Note: the PDK is modified. The flow below ran on IHP SG13G2 with a modified .lib file, in which the cells' delays, pin capacitances and power were randomly rescaled. The results are therefore not those of the original IHP SG13G2. The other PDK files (.lef, .gds, wire RC) are unchanged.

===== src/rtl/tube_scan_if.sv =====
// tube_scan_if: signal bundle between a controller and the tube scan driver.
//   en         scan enable (low = display dark)
//   load       one-cycle strobe, capture data_in
//   data_in    32-bit hex word, nibble i = data_in[4i+3:4i]
//   nibble     current digit value towards the segment decoder
//   dig        active-low digit enables
//   frame_done one-cycle pulse after each frame boundary
// master = controller side, slave = tube_scan side.
interface tube_scan_if;
  logic        en;
  logic        load;
  logic [31:0] data_in;
  logic [3:0]  nibble;
  logic [7:0]  dig;
  logic        frame_done;

  modport master (
    output en,
    output load,
    output data_in,
    input  nibble,
    input  dig,
    input  frame_done
  );

  modport slave (
    input  en,
    input  load,
    input  data_in,
    output nibble,
    output dig,
    output frame_done
  );
endinterface


===== src/rtl/tube_scan.sv =====
// tube_scan: multiplexed scan driver for an 8-digit common-anode 7-segment tube.
// Holds a double-buffered hex word and time-slices the digits, each slot starting
// with a dark period to suppress ghosting. New words are swapped in only at frame
// boundaries (or immediately while the display is disabled), so a value never
// appears half-updated.
// Ports:
//   clk  system clock
//   rst  synchronous active-high reset
//   bus  tube_scan_if.slave (en, load, data_in in; nibble, dig, frame_done out)
// Parameters: SCAN_DIV cycles per slot (>= 2), BLANK_CYC dark cycles per slot
// (< SCAN_DIV), NUM_DIG digits scanned (1..8).
// Optional: define TUBE_SCAN_LZB_EN for leading-zero blanking.
module tube_scan #(
  parameter int unsigned SCAN_DIV  = 50000,
  parameter int unsigned BLANK_CYC = 500,
  parameter int unsigned NUM_DIG   = 8
) (
  input  logic       clk,
  input  logic       rst,
  tube_scan_if.slave bus
);

  localparam int unsigned DivW = $clog2(SCAN_DIV);
  localparam logic [DivW-1:0] DivMax = DivW'(SCAN_DIV - 1);
  localparam logic [2:0]      IdxMax = 3'(NUM_DIG - 1);

  logic [DivW-1:0] div_cnt_q, div_cnt_d;
  logic [2:0]      idx_q, idx_d;
  logic [31:0]     active_q, active_d;
  logic [31:0]     pending_q, pending_d;
  logic            pend_flag_q, pend_flag_d;
  logic [3:0]      nibble_q, nibble_d;
  logic [7:0]      dig_q, dig_d;
  logic            frame_done_q, frame_done_d;

  logic slot_wrap;
  logic frame_end;
  logic suppress;

  assign slot_wrap = (div_cnt_q == DivMax);
  assign frame_end = slot_wrap && (idx_q == IdxMax);

  // State register, including the registered outputs.
  always_ff @(posedge clk) begin
    if (rst) begin
      div_cnt_q    <= '0;
      idx_q        <= '0;
      active_q     <= '0;
      pending_q    <= '0;
      pend_flag_q  <= 1'b0;
      nibble_q     <= 4'h0;
      dig_q        <= 8'hff;
      frame_done_q <= 1'b0;
    end else begin
      div_cnt_q    <= div_cnt_d;
      idx_q        <= idx_d;
      active_q     <= active_d;
      pending_q    <= pending_d;
      pend_flag_q  <= pend_flag_d;
      nibble_q     <= nibble_d;
      dig_q        <= dig_d;
      frame_done_q <= frame_done_d;
    end
  end

  // Next state: slot/digit counters and the double buffer.
  always_comb begin
    div_cnt_d   = div_cnt_q;
    idx_d       = idx_q;
    active_d    = active_q;
    pending_d   = pending_q;
    pend_flag_d = pend_flag_q;

    if (!bus.en) begin
      // Display is dark, so there is nothing to tear: swap straight in.
      div_cnt_d   = '0;
      idx_d       = '0;
      pend_flag_d = 1'b0;
      if (bus.load) begin
        active_d = bus.data_in;
      end else if (pend_flag_q) begin
        active_d = pending_q;
      end
    end else begin
      if (slot_wrap) begin
        div_cnt_d = '0;
        idx_d     = (idx_q == IdxMax) ? 3'd0 : idx_q + 3'd1;
      end else begin
        div_cnt_d = div_cnt_q + 1'b1;
      end

      if (bus.load) begin
        pending_d   = bus.data_in;
        pend_flag_d = 1'b1;
      end

      if (frame_end) begin
        // A load on the boundary cycle bypasses the pending buffer.
        if (bus.load) begin
          active_d    = bus.data_in;
          pend_flag_d = 1'b0;
        end else if (pend_flag_q) begin
          active_d    = pending_q;
          pend_flag_d = 1'b0;
        end
      end
    end
  end

`ifdef TUBE_SCAN_LZB_EN
  // Suppress digit idx (> 0) when it and every more significant digit are zero.
  always_comb begin
    logic upper_zero;
    upper_zero = 1'b1;
    for (int j = 0; j < 8; j++) begin
      if (j < int'(NUM_DIG) && j >= int'(idx_q) && active_q[4*j +: 4] != 4'h0) begin
        upper_zero = 1'b0;
      end
    end
    suppress = (idx_q != 3'd0) && upper_zero;
  end
`else
  assign suppress = 1'b0;
`endif

  // Output decode, registered one cycle behind the counters.
  always_comb begin
    nibble_d     = active_q[{idx_q, 2'b00} +: 4];
    dig_d        = 8'hff;
    frame_done_d = 1'b0;
    if (bus.en) begin
      frame_done_d = frame_end;
      if (32'(div_cnt_q) >= BLANK_CYC && !suppress) begin
        dig_d[idx_q] = 1'b0;
      end
    end
  end

  assign bus.nibble     = nibble_q;
  assign bus.dig        = dig_q;
  assign bus.frame_done = frame_done_q;

endmodule


===== src/flat_wrapper.sv =====
// flat-port wrapper written by rule: the top's interface ports become plain ports
module tube_scan_flat 
#(
  parameter int unsigned SCAN_DIV  = 50000,
  parameter int unsigned BLANK_CYC = 500,
  parameter int unsigned NUM_DIG   = 8
)
  (clk, rst, bus_en, bus_load, bus_data_in, bus_nibble, bus_dig, bus_frame_done);
  tube_scan_if bus_i ();
  input  logic clk;
  input  logic rst;
  input wire logic [$bits(bus_i.en)-1:0] bus_en;
  input wire logic [$bits(bus_i.load)-1:0] bus_load;
  input wire logic [$bits(bus_i.data_in)-1:0] bus_data_in;
  output wire logic [$bits(bus_i.nibble)-1:0] bus_nibble;
  output wire logic [$bits(bus_i.dig)-1:0] bus_dig;
  output wire logic [$bits(bus_i.frame_done)-1:0] bus_frame_done;
  assign bus_i.en = bus_en;
  assign bus_i.load = bus_load;
  assign bus_i.data_in = bus_data_in;
  assign bus_nibble = bus_i.nibble;
  assign bus_dig = bus_i.dig;
  assign bus_frame_done = bus_i.frame_done;
  tube_scan #(.SCAN_DIV(SCAN_DIV), .BLANK_CYC(BLANK_CYC), .NUM_DIG(NUM_DIG)) u_core (.clk(clk), .rst(rst), .bus(bus_i));
endmodule

===== config.mk =====
export PLATFORM = ihp-sg13g2
export DESIGN_NAME = tube_scan_flat
export DESIGN_NICKNAME = d
export VERILOG_FILES = /design/src/rtl/tube_scan_if.sv /design/src/rtl/tube_scan.sv /design/src/flat_wrapper.sv
export SDC_FILE = /design/constraint.sdc
export NUM_CORES = 1
export LEC_CHECK = 0
export CAP_MARGIN = 20
export CORE_MARGIN = 30
export CORE_UTILIZATION = 60
export CTS_BUF_LIST = sg13g2_buf_16
export CTS_CLUSTER_SIZE = 8
export DETAILED_ROUTE_END_ITERATION = 12
export DONT_BUFFER_PORTS = 1
export GPL_TIMING_DRIVEN = 1
export HOLD_SLACK_MARGIN = 0.08
export LIB_FILES = /design/modified/sg13g2_stdcell_typ_1p20V_25C.lib
export PLACE_DENSITY_LB_ADDON = 0.15
export REMOVE_ABC_BUFFERS = 1
export SLEW_MARGIN = 40
export SYNTH_ARGS = -nofsm -noshare
export SYNTH_HDL_FRONTEND = slang
export SYNTH_SLANG_ARGS = --single-unit

===== constraint.sdc =====
create_clock -name clk -period 1.3 [get_ports clk]
set_input_delay 0.065 -clock clk [delete_from_list [all_inputs] [get_ports clk]]
set_output_delay 0.065 -clock clk [all_outputs]
set_load 0.01 [all_outputs]

===== ihp-sg13g2_excerpts/config.mk =====
# Some lines of ihp-sg13g2/config.mk
# A value set with ?= is a default, which the design's own settings replace.
export DONT_USE_CELLS += \
sg13g2_lgcp_1 \
sg13g2_sighold \
sg13g2_slgcp_1 \
sg13g2_dfrbp_2
export IO_PLACER_V ?= Metal2
export IO_PLACER_H ?= Metal3
export MIN_ROUTING_LAYER    ?= Metal2
export MAX_ROUTING_LAYER    ?= Metal5

===== ihp-sg13g2_excerpts/tech.lef =====
# Some lines of ihp-sg13g2/lef/sg13g2_tech.lef
LAYER Metal2
  TYPE ROUTING ;
  DIRECTION VERTICAL ;
  PITCH 0.48 ;
  WIDTH 0.20 ;
END Metal2
LAYER Metal3
  TYPE ROUTING ;
  DIRECTION HORIZONTAL ;
  PITCH 0.42 ;
  WIDTH 0.20 ;
END Metal3
LAYER Metal4
  TYPE ROUTING ;
  DIRECTION VERTICAL ;
  PITCH 0.48 ;
  WIDTH 0.20 ;
END Metal4
LAYER Metal5
  TYPE ROUTING ;
  DIRECTION HORIZONTAL ;
  PITCH 0.42 ;
  WIDTH 0.20 ;
END Metal5
# Some lines of ihp-sg13g2/lef/sg13g2_stdcell.lef
SITE CoreSite
  CLASS CORE ;
  SIZE 0.48 BY 3.78 ;
END CoreSite

===== ihp-sg13g2_excerpts/setRC.tcl =====
# Some lines of ihp-sg13g2/setRC.tcl
# Resistance in kohm and capacitance in pF, per um of wire. Final timing uses extracted values instead.
set_layer_rc -layer Metal2 -resistance 2.53519E-03 -capacitance 1.69121E-04
set_layer_rc -layer Metal3 -resistance 1.54329E-03 -capacitance 1.82832E-04
set_layer_rc -layer Metal4 -resistance 6.31424E-04 -capacitance 1.66454E-04
set_layer_rc -layer Metal5 -resistance 6.84051E-04 -capacitance 8.57431E-05
set_wire_rc -signal -resistance 2.07259E-03 -capacitance 1.73072E-04
set_wire_rc -clock -resistance 2.48603E-03 -capacitance 1.44812E-04

===== ihp-sg13g2_excerpts/modified/cells.lib =====
/* Modified .lib (not the original IHP SG13G2 values) */
/* An excerpt, not the whole library; the values are the modified ones that the flow read. It holds,
   for a selection of cell families, the type with the most instances after synthesis of run 1. Some
   cells of the worst setup path after synthesis of run 1 are included. Delay tables are given for
   some arcs of that path, cut to the rows and columns near its slews and loads. Where several
   tables fit an arc's edges, the slowest sets its delay; tables that set no delay on this path are
   left out. The other tables are samples, cut to their first index points. Other cells, attributes
   and tables are omitted. */
/* /design/modified/sg13g2_stdcell_typ_1p20V_25C.lib (modified) */
library (sg13g2_stdcell_typ_1p20V_25C) {
  delay_model : table_lookup;
  capacitive_load_unit (1,pf);
  leakage_power_unit : "1pW";
  time_unit : "1ns";
  voltage_unit : "1V";
  input_threshold_pct_fall : 50;
  input_threshold_pct_rise : 50;
  nom_voltage : 1.2;
  output_threshold_pct_fall : 50;
  output_threshold_pct_rise : 50;
  slew_lower_threshold_pct_fall : 20;
  slew_lower_threshold_pct_rise : 20;
  slew_upper_threshold_pct_fall : 80;
  slew_upper_threshold_pct_rise : 80;
  power_lut_template (POWER_7x7ds1) {
    variable_1 : input_transition_time;
    variable_2 : total_output_net_capacitance;
  }
  lu_table_template (TIMING_DELAY_7x7ds1) {
    variable_1 : input_net_transition;
    variable_2 : total_output_net_capacitance;
  }
  power_lut_template (passive_POWER_7x1ds1) {
    variable_1 : input_transition_time;
  }
  cell (sg13g2_a21oi_1) {
    area : 9.072;
    cell_leakage_power : 124.78;
    pin (Y) {
      direction : "output";
      function : "!((A1*A2)+B1)";
    }
    pin (A1) {
      direction : "input";
      capacitance : 0.00277281;
    }
    pin (A2) {
      direction : "input";
      capacitance : 0.00280553;
    }
    pin (B1) {
      direction : "input";
      capacitance : 0.00264803;
    }
  }
  cell (sg13g2_a221oi_1) {
    area : 14.5152;
    pin (Y) {
      direction : "output";
      function : "!((A1*A2)+(B1*B2)+C1)";
      timing () {
        related_pin : "B2";
        timing_sense : negative_unate;
        timing_type : combinational;
        when : "(A1 * !A2 * B1 * !C1)";
        cell_rise (TIMING_DELAY_7x7ds1) {
          index_1 ("0.0186, 0.0966, 0.174");
          index_2 ("0.001, 0.0234");
          values ( \
            "0.0933823, 0.267003", \
            "0.118552, 0.293703", \
            "0.137015, 0.316977" \
          );
        }
      }
    }
    pin (A1) {
      direction : "input";
      capacitance : 0.00272923;
    }
    pin (A2) {
      direction : "input";
      capacitance : 0.00276227;
    }
    pin (B1) {
      direction : "input";
      capacitance : 0.00269057;
    }
    pin (B2) {
      direction : "input";
      capacitance : 0.00277894;
    }
    pin (C1) {
      direction : "input";
      capacitance : 0.00262743;
    }
  }
  cell (sg13g2_and2_1) {
    area : 9.072;
    cell_leakage_power : 159.628;
    pin (X) {
      direction : "output";
      function : "(A*B)";
      timing () {
        related_pin : "A";
        timing_sense : positive_unate;
        timing_type : combinational;
        cell_rise (TIMING_DELAY_7x7ds1) {
          index_1 ("0.0186, 0.0966, 0.174");
          index_2 ("0.001, 0.0234");
          values ( \
            "0.0324858, 0.0661902", \
            "0.0482587, 0.0824401", \
            "0.0586094, 0.0931956" \
          );
        }
      }
    }
    pin (A) {
      direction : "input";
      capacitance : 0.00254256;
    }
    pin (B) {
      direction : "input";
      capacitance : 0.00253612;
    }
  }
  cell (sg13g2_buf_1) {
    area : 7.2576;
    cell_leakage_power : 104.801;
    pin (X) {
      direction : "output";
      function : "A";
    }
    pin (A) {
      direction : "input";
      capacitance : 0.00172018;
    }
  }
  cell (sg13g2_buf_4) {
    area : 14.5152;
    pin (X) {
      direction : "output";
      function : "A";
      timing () {
        related_pin : "A";
        timing_sense : positive_unate;
        timing_type : combinational;
        cell_fall (TIMING_DELAY_7x7ds1) {
          index_1 ("0.0186, 0.0966");
          index_2 ("0.001, 0.0936");
          values ( \
            "0.0505801, 0.102583", \
            "0.0808745, 0.133695" \
          );
        }
      }
    }
    pin (A) {
      direction : "input";
      capacitance : 0.00281363;
    }
  }
  cell (sg13g2_dfrbpq_1) {
    area : 48.9888;
    cell_leakage_power : 571.778;
    pin (Q) {
      direction : "output";
      function : "IQ";
      timing () {
        related_pin : "CLK";
        timing_sense : non_unate;
        timing_type : rising_edge;
        cell_fall (TIMING_DELAY_7x7ds1) {
          index_1 ("0.0186, 0.0966");
          index_2 ("0.001, 0.0234, 0.039");
          values ( \
            "0.0971996, 0.131744, 0.153551", \
            "0.120893, 0.155517, 0.17741" \
          );
        }
      }
    }
    pin (CLK) {
      direction : "input";
      capacitance : 0.00296356;
      internal_power () {
        rise_power (passive_POWER_7x1ds1) {
          index_1 ("0.0186, 0.0966, 0.174");
          values ( \
            "0.0132562, 0.0127926, 0.0128243" \
          );
        }
      }
    }
    pin (D) {
      direction : "input";
      capacitance : 0.00151899;
    }
    pin (RESET_B) {
      direction : "input";
      capacitance : 0.00544273;
    }
    ff (IQ,IQN) {
      clear : "RESET_B'";
      clocked_on : "CLK";
      next_state : "D";
    }
  }
  cell (sg13g2_inv_1) {
    area : 5.4432;
    cell_leakage_power : 103.955;
    pin (Y) {
      direction : "output";
      function : "!(A)";
      timing () {
        related_pin : "A";
        timing_sense : negative_unate;
        timing_type : combinational;
        cell_rise (TIMING_DELAY_7x7ds1) {
          index_1 ("0.0186, 0.0966, 0.174");
          index_2 ("0.001, 0.0234");
          values ( \
            "0.0187139, 0.0772562", \
            "0.0362484, 0.115915", \
            "0.045008, 0.146537" \
          );
        }
      }
    }
    pin (A) {
      direction : "input";
      capacitance : 0.00235131;
    }
  }
  cell (sg13g2_mux4_1) {
    area : 38.1024;
    cell_leakage_power : 688.163;
    pin (X) {
      direction : "output";
      function : "(A0*(!S0*!S1))+(A1*(S0*!S1))+(A2*(!S0*S1))+(A3*(S0*S1))";
      timing () {
        related_pin : "A0";
        timing_sense : positive_unate;
        timing_type : combinational;
        cell_rise (TIMING_DELAY_7x7ds1) {
          index_1 ("0.0186, 0.0966, 0.174");
          index_2 ("0.001, 0.0234");
          values ( \
            "0.127868, 0.201973", \
            "0.158515, 0.232745", \
            "0.184143, 0.259254" \
          );
        }
      }
    }
    pin (A0) {
      direction : "input";
      capacitance : 0.00211462;
    }
    pin (A1) {
      direction : "input";
      capacitance : 0.0020974;
    }
    pin (A2) {
      direction : "input";
      capacitance : 0.0021136;
    }
    pin (A3) {
      direction : "input";
      capacitance : 0.00216054;
    }
    pin (S0) {
      direction : "input";
      capacitance : 0.00626907;
    }
    pin (S1) {
      direction : "input";
      capacitance : 0.00381372;
    }
  }
  cell (sg13g2_nand2_1) {
    area : 7.2576;
    cell_leakage_power : 87.7452;
    pin (Y) {
      direction : "output";
      function : "!(A*B)";
      internal_power () {
        related_pin : "B";
        rise_power (POWER_7x7ds1) {
          index_1 ("0.0186, 0.0966, 0.174");
          index_2 ("0.001, 0.0234, 0.039");
          values ( \
            "0.0013427, 0.00144426, 0.00142727", \
            "0.0012377, 0.00135056, 0.00135414", \
            "0.00131778, 0.00130811, 0.00133365" \
          );
        }
      }
    }
    pin (A) {
      direction : "input";
      capacitance : 0.00213559;
    }
    pin (B) {
      direction : "input";
      capacitance : 0.00220381;
    }
  }
  cell (sg13g2_nand4_1) {
    area : 10.8864;
    pin (Y) {
      direction : "output";
      function : "!(A*B*C*D)";
      timing () {
        related_pin : "C";
        timing_sense : negative_unate;
        timing_type : combinational;
        cell_fall (TIMING_DELAY_7x7ds1) {
          index_1 ("0.0966, 0.174");
          index_2 ("0.001, 0.0234");
          values ( \
            "0.0775816, 0.212455", \
            "0.0908446, 0.231746" \
          );
        }
      }
    }
    pin (A) {
      direction : "input";
      capacitance : 0.00212456;
    }
    pin (B) {
      direction : "input";
      capacitance : 0.00222765;
    }
    pin (C) {
      direction : "input";
      capacitance : 0.00224151;
    }
    pin (D) {
      direction : "input";
      capacitance : 0.00221951;
    }
  }
  cell (sg13g2_nor2_1) {
    area : 7.2576;
    cell_leakage_power : 92.8743;
    pin (Y) {
      direction : "output";
      function : "!(A+B)";
      internal_power () {
        related_pin : "B";
        rise_power (POWER_7x7ds1) {
          index_1 ("0.0186, 0.0966");
          index_2 ("0.001, 0.0234");
          values ( \
            "0.00182498, 0.00216632", \
            "0.00175682, 0.00195938" \
          );
        }
      }
    }
    pin (A) {
      direction : "input";
      capacitance : 0.00319271;
    }
    pin (B) {
      direction : "input";
      capacitance : 0.00306501;
    }
  }
  cell (sg13g2_nor4_2) {
    area : 21.7728;
    pin (Y) {
      direction : "output";
      function : "!(A+B+C+D)";
      timing () {
        related_pin : "B";
        timing_sense : negative_unate;
        timing_type : combinational;
        cell_rise (TIMING_DELAY_7x7ds1) {
          index_1 ("0.0186, 0.0966, 0.174");
          index_2 ("0.001, 0.0468");
          values ( \
            "0.0680973, 0.243974", \
            "0.0843341, 0.261061", \
            "0.0949018, 0.274651" \
          );
        }
      }
    }
    pin (A) {
      direction : "input";
      capacitance : 0.00604682;
    }
    pin (B) {
      direction : "input";
      capacitance : 0.00600302;
    }
    pin (C) {
      direction : "input";
      capacitance : 0.00595566;
    }
    pin (D) {
      direction : "input";
      capacitance : 0.00581067;
    }
  }
  cell (sg13g2_o21ai_1) {
    area : 9.072;
    cell_leakage_power : 159.566;
    pin (Y) {
      direction : "output";
      function : "!((A1+A2)*B1)";
      timing () {
        related_pin : "A1";
        timing_sense : negative_unate;
        timing_type : combinational;
        cell_rise (TIMING_DELAY_7x7ds1) {
          index_1 ("0.0186, 0.0966, 0.174");
          index_2 ("0.001, 0.0234");
          values ( \
            "0.0334207, 0.111813", \
            "0.0476741, 0.128016", \
            "0.056942, 0.141882" \
          );
        }
      }
    }
    pin (A1) {
      direction : "input";
      capacitance : 0.00300068;
    }
    pin (A2) {
      direction : "input";
      capacitance : 0.00297313;
    }
    pin (B1) {
      direction : "input";
      capacitance : 0.00285657;
    }
  }
  cell (sg13g2_or2_1) {
    area : 9.072;
    pin (X) {
      direction : "output";
      function : "(A+B)";
      timing () {
        related_pin : "A";
        timing_sense : positive_unate;
        timing_type : combinational;
        cell_fall (TIMING_DELAY_7x7ds1) {
          index_1 ("0.0186, 0.0966");
          index_2 ("0.001, 0.0234, 0.039");
          values ( \
            "0.0704735, 0.119606, 0.146987", \
            "0.0927869, 0.142544, 0.16995" \
          );
        }
      }
    }
    pin (A) {
      direction : "input";
      capacitance : 0.00207375;
    }
    pin (B) {
      direction : "input";
      capacitance : 0.00192958;
    }
  }
  cell (sg13g2_or3_1) {
    area : 12.7008;
    cell_leakage_power : 175.569;
    pin (X) {
      direction : "output";
      function : "(A+B+C)";
    }
    pin (A) {
      direction : "input";
      capacitance : 0.00217915;
    }
    pin (B) {
      direction : "input";
      capacitance : 0.00212321;
    }
    pin (C) {
      direction : "input";
      capacitance : 0.00201859;
    }
  }
  cell (sg13g2_tiehi) {
    area : 7.2576;
    cell_leakage_power : 70.26;
    pin (L_HI) {
      direction : "output";
      function : "1";
    }
  }
  cell (sg13g2_xnor2_1) {
    area : 14.5152;
    cell_leakage_power : 268.778;
    pin (Y) {
      direction : "output";
      function : "!(A^B)";
      timing () {
        related_pin : "A";
        timing_sense : non_unate;
        timing_type : combinational;
        cell_rise (TIMING_DELAY_7x7ds1) {
          index_1 ("0.0186, 0.0966, 0.174");
          index_2 ("0.001, 0.0234, 0.039");
          values ( \
            "0.0261101, 0.0894792, 0.132647", \
            "0.0393301, 0.10492, 0.148262", \
            "0.0475427, 0.118256, 0.161973" \
          );
        }
      }
    }
    pin (A) {
      direction : "input";
      capacitance : 0.00416012;
    }
    pin (B) {
      direction : "input";
      capacitance : 0.00376535;
    }
  }
}

The following results are with the modified .lib, not the original.
Use of the excerpt's cells after synthesis of run 1:

Cells by type
* nor2_1: number 107, total area 776.6 um2
* dfrbpq_1: number 97, total area 4751.9 um2
* nand2_1: number 77, total area 558.8 um2
* buf_1: number 47, total area 341.1 um2
* a21oi_1: number 38, total area 344.7 um2
* inv_1: number 35, total area 190.5 um2
* o21ai_1: number 34, total area 308.4 um2
* a221oi_1: number 33, total area 479.0 um2
* and2_1: number 9, total area 81.6 um2
* mux4_1: number 8, total area 304.8 um2
* xnor2_1: number 8, total area 116.1 um2
* nand4_1: number 6, total area 65.3 um2
* buf_4: number 3, total area 43.5 um2
* or3_1: number 2, total area 25.4 um2
* or2_1: number 2, total area 18.1 um2
* nor4_2: number 1, total area 21.8 um2
* tiehi: number 1, total area 7.3 um2
* other types (14): number 109, total area 1225.3 um2
* all cells: number 617, total area 9660.5 um2

Cell delays on the worst setup path before layout of run 1:

OpenSTA, ideal clock, no wires.

* path kind: register to register
* launch clock arrival: 0.0000 ns

Arcs
* dfrbpq_1: timing arc CLK->Q, edge in and out rise->fall, slew at the input 0.0000 ns, fanout 1, load 0.0064 pF, arc delay 0.0999 ns, arrival at the output 0.0999 ns
* buf_8: timing arc A->X, edge in and out fall->fall, slew at the input 0.0189 ns, fanout 5, load 0.0130 pF, arc delay 0.0546 ns, arrival at the output 0.1545 ns
* or2_1: timing arc A->X, edge in and out fall->fall, slew at the input 0.0166 ns, fanout 2, load 0.0080 pF, arc delay 0.0854 ns, arrival at the output 0.2398 ns
* nor4_2: timing arc B->Y, edge in and out fall->rise, slew at the input 0.0322 ns, fanout 6, load 0.0149 pF, arc delay 0.1242 ns, arrival at the output 0.3640 ns
* nand4_1: timing arc C->Y, edge in and out rise->fall, slew at the input 0.1190 ns, fanout 1, load 0.0027 pF, arc delay 0.0918 ns, arrival at the output 0.4558 ns
* buf_4: timing arc A->X, edge in and out fall->fall, slew at the input 0.0561 ns, fanout 5, load 0.0246 pF, arc delay 0.0785 ns, arrival at the output 0.5343 ns
* buf_8: timing arc A->X, edge in and out fall->fall, slew at the input 0.0281 ns, fanout 10, load 0.0272 pF, arc delay 0.0622 ns, arrival at the output 0.5965 ns
* a221oi_1: timing arc B2->Y, edge in and out fall->rise, slew at the input 0.0211 ns, fanout 1, load 0.0015 pF, arc delay 0.0981 ns, arrival at the output 0.6946 ns

* data arrival time: 0.6946 ns
* required time: 1.2153 ns
* setup slack: 0.5207 ns

The following results are with the modified .lib, not the original.
==> impl_metrics.tcl, run 1 <==
set metrics [dict create \
    dp_hpwl_mm 12.6 \
    drive_gt1_share_pct 2.34 \
    die_x_um 187 \
    io_buffers 0 \
    coreArea_mm2 0.0157 \
    drtIter0Drc 172 \
    layout_common_cells "nor2_1 (107), dfrbpq_1 (97), tiehi (97), nand2_1 (77), buf_1 (57)" \
    grt-ovfl-total 0 \
    synth.avg_cell_area_um2 15.7 \
    crit_cells 8 \
    cts_tree "done" \
    startpoint "bus_en" \
    grt_max_degree 68 \
    tap_cells 0 \
    rsz0062_at_grt "no" \
    cts_buffers 17 \
    place.gp.congestion 0.503 \
    wl_per_cell_um 23.8 \
    violations "max-fanout violations" \
    yosysSeqAreaShare_pct 49.2 \
    cts_buffer_depth 2 \
    row_count 33 \
    grt_usage_pct 7.03 \
    r2r_slack_ps 230 \
    hp-class "input pin to flip-flop" \
    antenna_cells 0 \
    timing.rr.end "u_core.active_q[17]$_SDFFE_PP0P_" \
    required_ps 1360 \
    num_vias 4551 \
    cpMostUsedCell "buf_1" \
    max_freq_mhz 925 \
    cp_data_arrival_time_ps 1140 \
    p_per_area_mw_per_mm2 727 \
    grt_pass1_vias 4544 \
    period_share_pct 83.2 \
    max_slew.worst_pin.slew_ps 261 \
    grt_antenna_before_repair 0 \
    crit_family "buffers and inverters" \
    grt_pass1_wl_mm 28.6 \
    nNetsFinal 793 \
    finClkSkew_ps 4.21 \
    path_buf_inv 5 \
    path_class "input pin to flip-flop" \
    ant_nets 0 \
    areaGrowthSynthToFinish_pct 20.0 \
    fin_util_pct 73.6 \
    die_y_um 187 \
    cts_setup_buffers 0 \
    setup_viol 0 \
    cts.sinks 97 \
    worst_r2r_path_depth 5 \
    syn_inst 617 \
    min_period_ps 1080 \
    setup.worst_path.end "u_core.active_q[24]$_SDFFE_PP0P_" \
    synth_cell_type_count 31 \
    rr_startpoint "u_core.div_cnt_q[4]$_SDFF_PP0_" \
    cts_root_buffer "buf_16" \
    drv_slew 0 \
    final_hold_viol_count 0 \
    wl_mm 18.3 \
    drt_pass1_iterations 4 \
    initial_core_util_pct 61.4 \
    slowest_stage "dlygate4sd3_1" \
    finalSetupTns_ps 0 \
    cp-start-kind "input pin" \
    fp.dieArea_mm2 0.0349 \
    viasPerCell 5.91 \
    p_leak_nw 386 \
    final_common_cell "nor2_1" \
    ir_worst_vdd_v 0.00855 \
    h-tree-depth 4 \
    critPathMaxFanout 8 \
    synthesis.area_mm2 0.00966 \
    drv_fanout 1 \
    cts.reportedPaths.clkPinSlew_ps 20 \
    design.portCount 49 \
    endpoint_kind "flip-flop" \
    status "finished with violations" \
    clkLatencyLatePin_ps 150 \
    max_stage_delay_ps 290 \
    crit_chain "dlygate4sd3_1, buf_1, buf_1, nor2_1, buf_1, buf_1, nor2_1, a221oi_1" \
    maxCapViolations 0 \
    synth_seq_cells 97 \
    yosysWarnings 1 \
    drc 0 \
    max_slew_margin_pct 89.6 \
]
==> cells in the mapped netlist <==
library cell / instances / area share (%)
buf_4: 3 / 0.45
buf_8: 6 / 1.5
and2_1: 9 / 0.85
tiehi: 1 / 0.075
nor2b_1: 3 / 0.28
buf_1: 47 / 3.5
nand2b_1: 5 / 0.47
a221oi_1: 33 / 5.0
nor4_1: 5 / 0.56
xor2_1: 6 / 0.90
inv_1: 35 / 2.0
nor2_1: 107 / 8.0
or3_1: 2 / 0.26
nand4_1: 6 / 0.68
nor3_1: 15 / 1.4
buf_2: 14 / 1.3
nand2_1: 77 / 5.8
and3_1: 2 / 0.26
dfrbpq_1: 97 / 49
and4_1: 1 / 0.15
mux4_1: 8 / 3.2
nand3_1: 13 / 1.2
mux2_1: 2 / 0.38
nand3b_1: 4 / 0.53
a22oi_1: 32 / 3.6
xnor2_1: 8 / 1.2
or2_1: 2 / 0.19
or4_1: 1 / 0.15
a21oi_1: 38 / 3.6
o21ai_1: 34 / 3.2
nor4_2: 1 / 0.23
==> routing by layer <==
metal | wire (um) | GRT usage, %
Metal4 | 843 | 0.142
Metal2 | 9780 | 17.9
Metal5 | 0 | 0
Metal3 | 7710 | 10.8
==> worst register-to-register path, delay by kind of cell (launching register included) <==
family | cells | stage delay [ps]
AOI/OAI and AO/OA | 1 | 160
buffers and inverters | 1 | 170
and+or+nand+nor | 3 | 520
DFF | 1 | 130
==> state kept, by name, summed over array words and instances, names as in the netlist <==
name	count
u_core.bus.dig	8
u_core.bus.frame_done	1
u_core.active_q	32
u_core.pend_flag_q	1
u_core.pending_q	32
u_core.idx_q	3
u_core.bus.nibble	4
u_core.div_cnt_q	16
==> worst min-delay path by stage <==
stage	slack [ps]	from	endpoint	depth (start not counted)
2_1_floorplan	100	rst	u_core.bus.nibble[0]$_SDFF_PP0_	1
3_3_place_gp	120	rst	u_core.pending_q[24]$_SDFFE_PP0P_	1
5_1_grt	100	bus_data_in[19]	u_core.active_q[19]$_SDFFE_PP0P_	4
6_report	80	bus_load	u_core.active_q[26]$_SDFFE_PP0P_	3
3_5_place_dp	120	rst	u_core.pending_q[24]$_SDFFE_PP0P_	1
4_1_cts	80	bus_load	u_core.active_q[26]$_SDFFE_PP0P_	3
==> per-stage QoR <==
stage	hold WS [ps]	instance area (um2)	total power, mW	worst slack [ps]	std cells
final	78.8	11600	8.42	219	770
after global routing	96.4	11600	8.61	126	770
after detailed placement	121	10000	5.34	266	687
after CTS	83.0	11500	8.44	119	757
after floorplan	102	9710	5.26	60.2	643
after global placement	122	10000	5.32	304	687
==> report_power, final <==
group	switching, mW	internal (mW)	total (mW)
registers	0.0404	5.00	5.04
logic	0.222	0.175	0.396
clock network	0.866	2.13	2.99
total	1.13	7.30	8.42
==> logic make-up after synthesis <==
family,count (synthesis),share of synthesized area [%]
flops,97,49.2
simple gates,253,21.1
mux,10,3.53
other cells,1,0.0751
compound gates,137,15.3
buf+inv,105,8.73
xor+xnor,14,2.10
==> what timing repair did <==
| action | in CTS | in global routing |
|---|---|---|
| gates resized for setup | 0 | 0 |
| hold buffers | 38 | 0 |
| endpoints found under the hold margin | 70 | 0 |
==> layout make-up <==
| cell class | instances | area (um2) |
|---|---|---|
| sequential | 97 | 4750 |
| fill | 676 | 4150 |
| multi-input combinational | 414 | 4060 |
| timing repair buffer | 95 | 1030 |
| clock buffer | 17 | 771 |
| tie | 97 | 704 |
| inverter | 35 | 191 |
| clock inverter | 15 | 81.6 |
Power figures use the tool's default switching activity.
==> run 2, diff against run 1 <==
--- a/config.mk
+++ b/config.mk
@@ -7,7 +7,7 @@
 export LEC_CHECK = 0
 export CAP_MARGIN = 20
 export CORE_MARGIN = 30
-export CORE_UTILIZATION = 60
+export CORE_UTILIZATION = 57
 export CTS_BUF_LIST = sg13g2_buf_16
 export CTS_CLUSTER_SIZE = 8
 export DETAILED_ROUTE_END_ITERATION = 12
==> constraint.sdc (replaced) <==
create_clock -name clk -period 0.9 [get_ports clk]
set_input_delay 0.045 -clock clk [delete_from_list [all_inputs] [get_ports clk]]
set_output_delay 0.045 -clock clk [all_outputs]
set_load 0.01 [all_outputs]
The following results are with the modified .lib, not the original.
==> run 2 against run 1 <==
Compared with the run above:
- via count increased by 5.1%
- the run still ends with max-fanout violations unresolved
- register-to-register slack worse by 170 ps
- largest power group unchanged
- largest cell class unchanged
- critical endpoint is now u_core.active_q[18]$_SDFFE_PP0P_
- cell area rose by 6.6%
==> impl_metrics.tcl, run 2 (same netlist as run 1, synthesis figures left out) <==
set metrics [dict create \
    crit_chain "nand2_2, nor4_2, buf_2, and2_1, buf_4, buf_2, a221oi_1" \
    wl_per_cell_um 23.8 \
    cts_buffers 17 \
    worst_slack_ps 64.2 \
    ant_nets 0 \
    hp-class "input pin to flip-flop" \
    cts_tree "done" \
    row_count 34 \
    h-tree-depth 4 \
    cp_data_arrival_time_ps 890 \
    max_stage_delay_ps 140 \
    grt_max_degree 68 \
    clkLatencyLatePin_ps 160 \
    dp_worst_setup_slack_ps 16.9 \
    initial_core_util_pct 58.0 \
    slowest_stage "dfrbpq_1" \
    drv_fanout 1 \
    coreArea_mm2 0.0167 \
    die_y_um 190 \
    period_share_pct 92.9 \
    cts.reportedPaths.clkPinSlew_ps 20 \
    num_vias 4782 \
    layout_common_cells "nor2_1 (106), tiehi (97), dfrbpq_1 (95), nand2_1 (76), dlygate4sd3_1 (73)" \
    areaGrowthSynthToFinish_pct 27.9 \
    cts_buffer_depth 2 \
    route.metal3.wl_mm 7.72 \
    min_period_ps 836 \
    critPathMaxFanout 7 \
    max_slew.worst_pin.slew_ps 251 \
    cp-start-kind "flip-flop" \
    status "finished with violations" \
    final_hold_viol_count 0 \
    nNetsFinal 842 \
    wl_metal2_mm 10.9 \
    die_x_um 190 \
    place.gp.congestion 0.490 \
    wl_mm 19.5 \
    drive_gt1_share_pct 5.13 \
    metal4_length_um 759 \
    grt_pass1_vias 4664 \
    drtIter0Drc 231 \
    grt_usage_pct 7.06 \
    antenna_cells 0 \
    drv_slew 0 \
    max_slew_margin_pct 90.0 \
    cts.sinks 97 \
    p_total_mw 12.3 \
    p_per_area_mw_per_mm2 992 \
    dp_hpwl_mm 12.7 \
    reg_top3 "u_core.active_q x32, u_core.pending_q x32, u_core.div_cnt_q x16" \
    endpoint_kind "flip-flop" \
    final_common_cell "nor2_1" \
    fin_util_pct 74.2 \
    required_ps 960 \
    viasPerCell 5.84 \
    ir_worst_vdd_v 0.0112 \
    drc 0 \
    tap_cells 0 \
    drt_pass1_iterations 5 \
    p_leak_nw 404 \
    design.portCount 49 \
    violations "max-fanout violations" \
    path_class "flip-flop to flip-flop" \
    io_buffers 0 \
    cts_root_buffer "buf_16" \
    setup_viol 0 \
    grt-ovfl-total 0 \
    max_freq_mhz 1200 \
    maxCapViolations 0 \
    grt_pass1_wl_mm 30.1 \
    fp.dieArea_mm2 0.0362 \
    finClkSkew_ps 14.3 \
    cpMostUsedCell "buf_2" \
    grt_antenna_before_repair 0 \
]
==> run 2: cell types whose count changed in the layout (fill, tap and decap cells not counted), moves of 2 or more <==
cell,previous run,this run
dfrbpq_2,0,2
buf_1,57,52
buf_2,0,14
dlygate4sd3_1,38,73
dfrbpq_1,97,95
buf_4,0,3
==> run 2: path summary, 6_finish.rpt <==
| path | start | end | slack [ps] | cells past startpoint |
|---|---|---|---|---|
| hold / removal | bus_load | u_core.active_q[20]$_SDFFE_PP0P_ | 60 | 3 |
| setup / recovery | u_core.div_cnt_q[8]$_SDFF_PP0_ | u_core.active_q[18]$_SDFFE_PP0P_ | 60 | 7 |
| setup reg to reg | u_core.div_cnt_q[8]$_SDFF_PP0_ | u_core.active_q[18]$_SDFFE_PP0P_ | 60 | 7 |
| hold reg to reg | u_core.div_cnt_q[0]$_SDFF_PP0_ | u_core.div_cnt_q[0]$_SDFF_PP0_ | 190 | 1 |
==> run 2: critical path: cells and delay by family, from the launching register on <==
| family | cells | cell delay [ps] |
|---|---|---|
| flip-flops | 1 | 140 |
| AND/OR/NAND/NOR | 3 | 260 |
| AO/OA/AOI/OAI | 1 | 70 |
| buffers and inverters | 3 | 280 |
==> run 2: cell type report <==
class / instances / area (um2)
Clock buffer: 17 / 771
Sequential cell: 97 / 4760
Timing Repair Buffer: 144 / 1780
Clock inverter: 15 / 81.6
Inverter: 35 / 191
Multi-Input combinational cell: 414 / 4080
Tie cell: 97 / 704
Fill cell: 739 / 4300
==> run 2: what timing repair did <==
action	CTS	global route
setup endpoints to repair	2	38
setup buffers	0	3
resized for setup	2	18
hold buffers	70	4
endpoints found under the hold margin	72	4
pin swaps	0	5
==> run 2: stage by stage <==
| stage | hold slack, ps | instances | area, um2 | TNS [ps] |
|---|---|---|---|---|
| 6_report | 61.5 | 819 | 12400 | 0 |
| 5_1_grt | 91.2 | 819 | 12400 | -44.4 |
| 4_1_cts | 80.6 | 807 | 12200 | 0 |
| 3_5_place_dp | 106 | 705 | 10200 | 0 |
| 3_3_place_gp | 106 | 705 | 10200 | 0 |
| 2_1_floorplan | 82.4 | 643 | 9710 | -11790 |
==> run 2: where the power goes <==
part,total [mW],switching [mW],internal (mW)
registers,7.27,0.0569,7.22
logic,0.656,0.324,0.332
clock network,4.34,1.26,3.07
total,12.3,1.65,10.6
==> run 2: routing by layer <==
| metal | GRT usage [%] | up-vias | share of wire, % |
|---|---|---|---|
| Metal1 | - | 2486 | - |
| Metal2 | 19.1 | 2154 | 56 |
| Metal3 | 10.0 | 139 | 40 |
| Metal4 | 0.184 | 3 | 3.9 |
| Metal5 | 0 | - | 0.27 |
==> run 3, diff against run 2 <==
--- a/config.mk
+++ b/config.mk
@@ -6,7 +6,7 @@
 export NUM_CORES = 1
 export LEC_CHECK = 0
 export CAP_MARGIN = 20
-export CORE_MARGIN = 30
+export CORE_MARGIN = 25
 export CORE_UTILIZATION = 57
 export CTS_BUF_LIST = sg13g2_buf_16
 export CTS_CLUSTER_SIZE = 8
@@ -15,7 +15,7 @@
 export GPL_TIMING_DRIVEN = 1
 export HOLD_SLACK_MARGIN = 0.08
 export LIB_FILES = /design/modified/sg13g2_stdcell_typ_1p20V_25C.lib
-export PLACE_DENSITY_LB_ADDON = 0.15
+export PLACE_DENSITY = 0.79
 export REMOVE_ABC_BUFFERS = 1
 export SLEW_MARGIN = 40
 export SYNTH_ARGS = -nofsm -noshare
The following results are with the modified .lib, not the original.
==> run 3 against run 2 <==
Compared with the run above:
- the flow still finishes with violations (max-fanout violations)
- maximum frequency fell by 2.1%
- setup slack got worse by 18 ps
- via count up 0.84%
- worst hold slack improved by 7.8 ps
- clock skew hardly changed
- largest power group unchanged
- highest routed layer is now Metal4
==> impl_metrics.tcl, run 3 (same netlist as run 1, synthesis figures left out) <==
set metrics [dict create \
    hp-class "input pin to flip-flop" \
    maxCapViolations 0 \
    p_leak_nw 426 \
    finalSetupTns_ps 0 \
    endpoint_kind "flip-flop" \
    antenna_cells 0 \
    max_stage_delay_ps 150 \
    p_total_mw 12.2 \
    grt_antenna_before_repair 0 \
    reg_top3 "u_core.active_q x32, u_core.pending_q x32, u_core.div_cnt_q x16" \
    initial_core_util_pct 58.0 \
    cp-start-kind "flip-flop" \
    dp_hpwl_mm 12.4 \
    io_buffers 0 \
    slowest_stage "a221oi_1" \
    cts.sinks 97 \
    cts.reportedPaths.clkPinSlew_ps 20 \
    h-tree-depth 4 \
    grt-ovfl-total 0 \
    path_class "flip-flop to flip-flop" \
    max_freq_mhz 1170 \
    drive_gt1_share_pct 4.58 \
    drv_fanout 1 \
    final_hold_viol_count 0 \
    place.gp.congestion 0.481 \
    setup_viol 0 \
    fin_util_pct 73.2 \
    required_ps 960 \
    period_share_pct 94.9 \
    die_y_um 180 \
    cts_tree "done" \
    coreArea_mm2 0.0167 \
    areaGrowthSynthToFinish_pct 26.3 \
    max_slew.worst_pin.slew_ps 259 \
    metal4_length_um 871 \
    drt_pass1_iterations 5 \
    viasPerCell 5.97 \
    grt_max_degree 67 \
    max_slew_margin_pct 89.7 \
    status "finished with violations" \
    layout_common_cells "nor2_1 (106), tiehi (97), dfrbpq_1 (94), nand2_1 (76), dlygate4sd3_1 (67)" \
    drc 0 \
    ir_worst_vdd_v 0.00869 \
    cts_buffer_depth 2 \
    critPathMaxFanout 8 \
    cpMostUsedCell "buf_2" \
    grt_usage_pct 7.92 \
    placed_cell_area_mm2 0.0101 \
    final_common_cell "nor2_1" \
    num_vias 4822 \
    crit_chain "nor4_2, and2_1, nand4_1, buf_2, buf_2, a221oi_1" \
    cts_buffers 17 \
    finClkSkew_ps 13.9 \
    p_per_area_mw_per_mm2 1000 \
    wl_per_cell_um 23.8 \
    clkLatencyLatePin_ps 160 \
    drtIter0Drc 344 \
    grt_pass1_vias 4705 \
    rsz0062_at_grt "no" \
    nNetsFinal 831 \
    drv_slew 0 \
    ant_nets 0 \
    cp_data_arrival_time_ps 920 \
    final_cell_area_mm2 0.0122 \
    cts_root_buffer "buf_16" \
    fp.dieArea_mm2 0.0325 \
    wl_mm 19.2 \
    min_period_ps 854 \
    die_x_um 180 \
    wl_metal2_mm 10.9 \
    route.metal3.wl_mm 7.49 \
    violations "max-fanout violations" \
    tap_cells 0 \
    grt_pass1_wl_mm 30.6 \
    design.portCount 49 \
    row_count 34 \
]
[run 3: changes by cell type in the layout (fill, tap and decap cells not counted), sizes merged]
cell,delta
buf,-4
dlygate4sd3,-6
dlygate4sd2,-1
[run 3: where the power goes]
part	switching, mW	internal, mW	total, mW
logic	0.324	0.318	0.641
registers	0.0610	7.22	7.28
clock network	1.26	3.07	4.33
total	1.65	10.6	12.2
[run 3: what timing repair did]
action                                  in CTS  in global routing
pin swaps                                    0                  5
hold buffers                                66                  1
setup buffers                                0                  3
gates resized for setup                      1                 15
hold endpoints to repair                    70                  1
endpoints found under the setup margin       1                 40
[run 3: path summary, 6_finish.rpt]
path | slack, ps | cells after the start | end | start
worst max-delay path | 50 | 6 | u_core.active_q[29]$_SDFFE_PP0P_ | u_core.div_cnt_q[10]$_SDFF_PP0_
worst min-delay path | 70 | 3 | u_core.active_q[7]$_SDFFE_PP0P_ | bus_load
worst max register to register | 50 | 6 | u_core.active_q[29]$_SDFFE_PP0P_ | u_core.div_cnt_q[10]$_SDFF_PP0_
worst min register to register | 190 | 1 | u_core.div_cnt_q[0]$_SDFF_PP0_ | u_core.div_cnt_q[0]$_SDFF_PP0_
[run 3: layout make-up]
type                       instances  area (um2)
clock buffer                      17         771
clock inverter                    15        81.6
fill                             694        4460
inverter                          35         191
multi-input combinational        414        4080
sequential                        97        4760
tie                               97         704
timing repair buffer             133        1620
[run 3: worst max-delay path: cells and delay by family, from the launching register on]
| kind | cells | cell delay, ps |
|---|---|---|
| AOI/OAI and AO/OA | 1 | 150 |
| buffers and inverters | 2 | 200 |
| DFF | 1 | 140 |
| and+or+nand+nor | 3 | 270 |
[run 3: layer usage]
metal	up-vias	part of all wire [%]	global-route usage (%)
Metal1	2472	-	-
Metal2	2172	57	22.2
Metal3	178	39	10.6
Metal4	0	4.5	0.203
Metal5	-	0	0
[run 3: stage by stage]
step	instances	setup WS [ps]	hold slack, ps
floorplan	643	-340	82.4
CTS	799	6.70	81.1
finish	808	46.2	69.3
global route	808	3.96	84.0
detailed placement	701	24.9	103
global placement	701	74.2	102
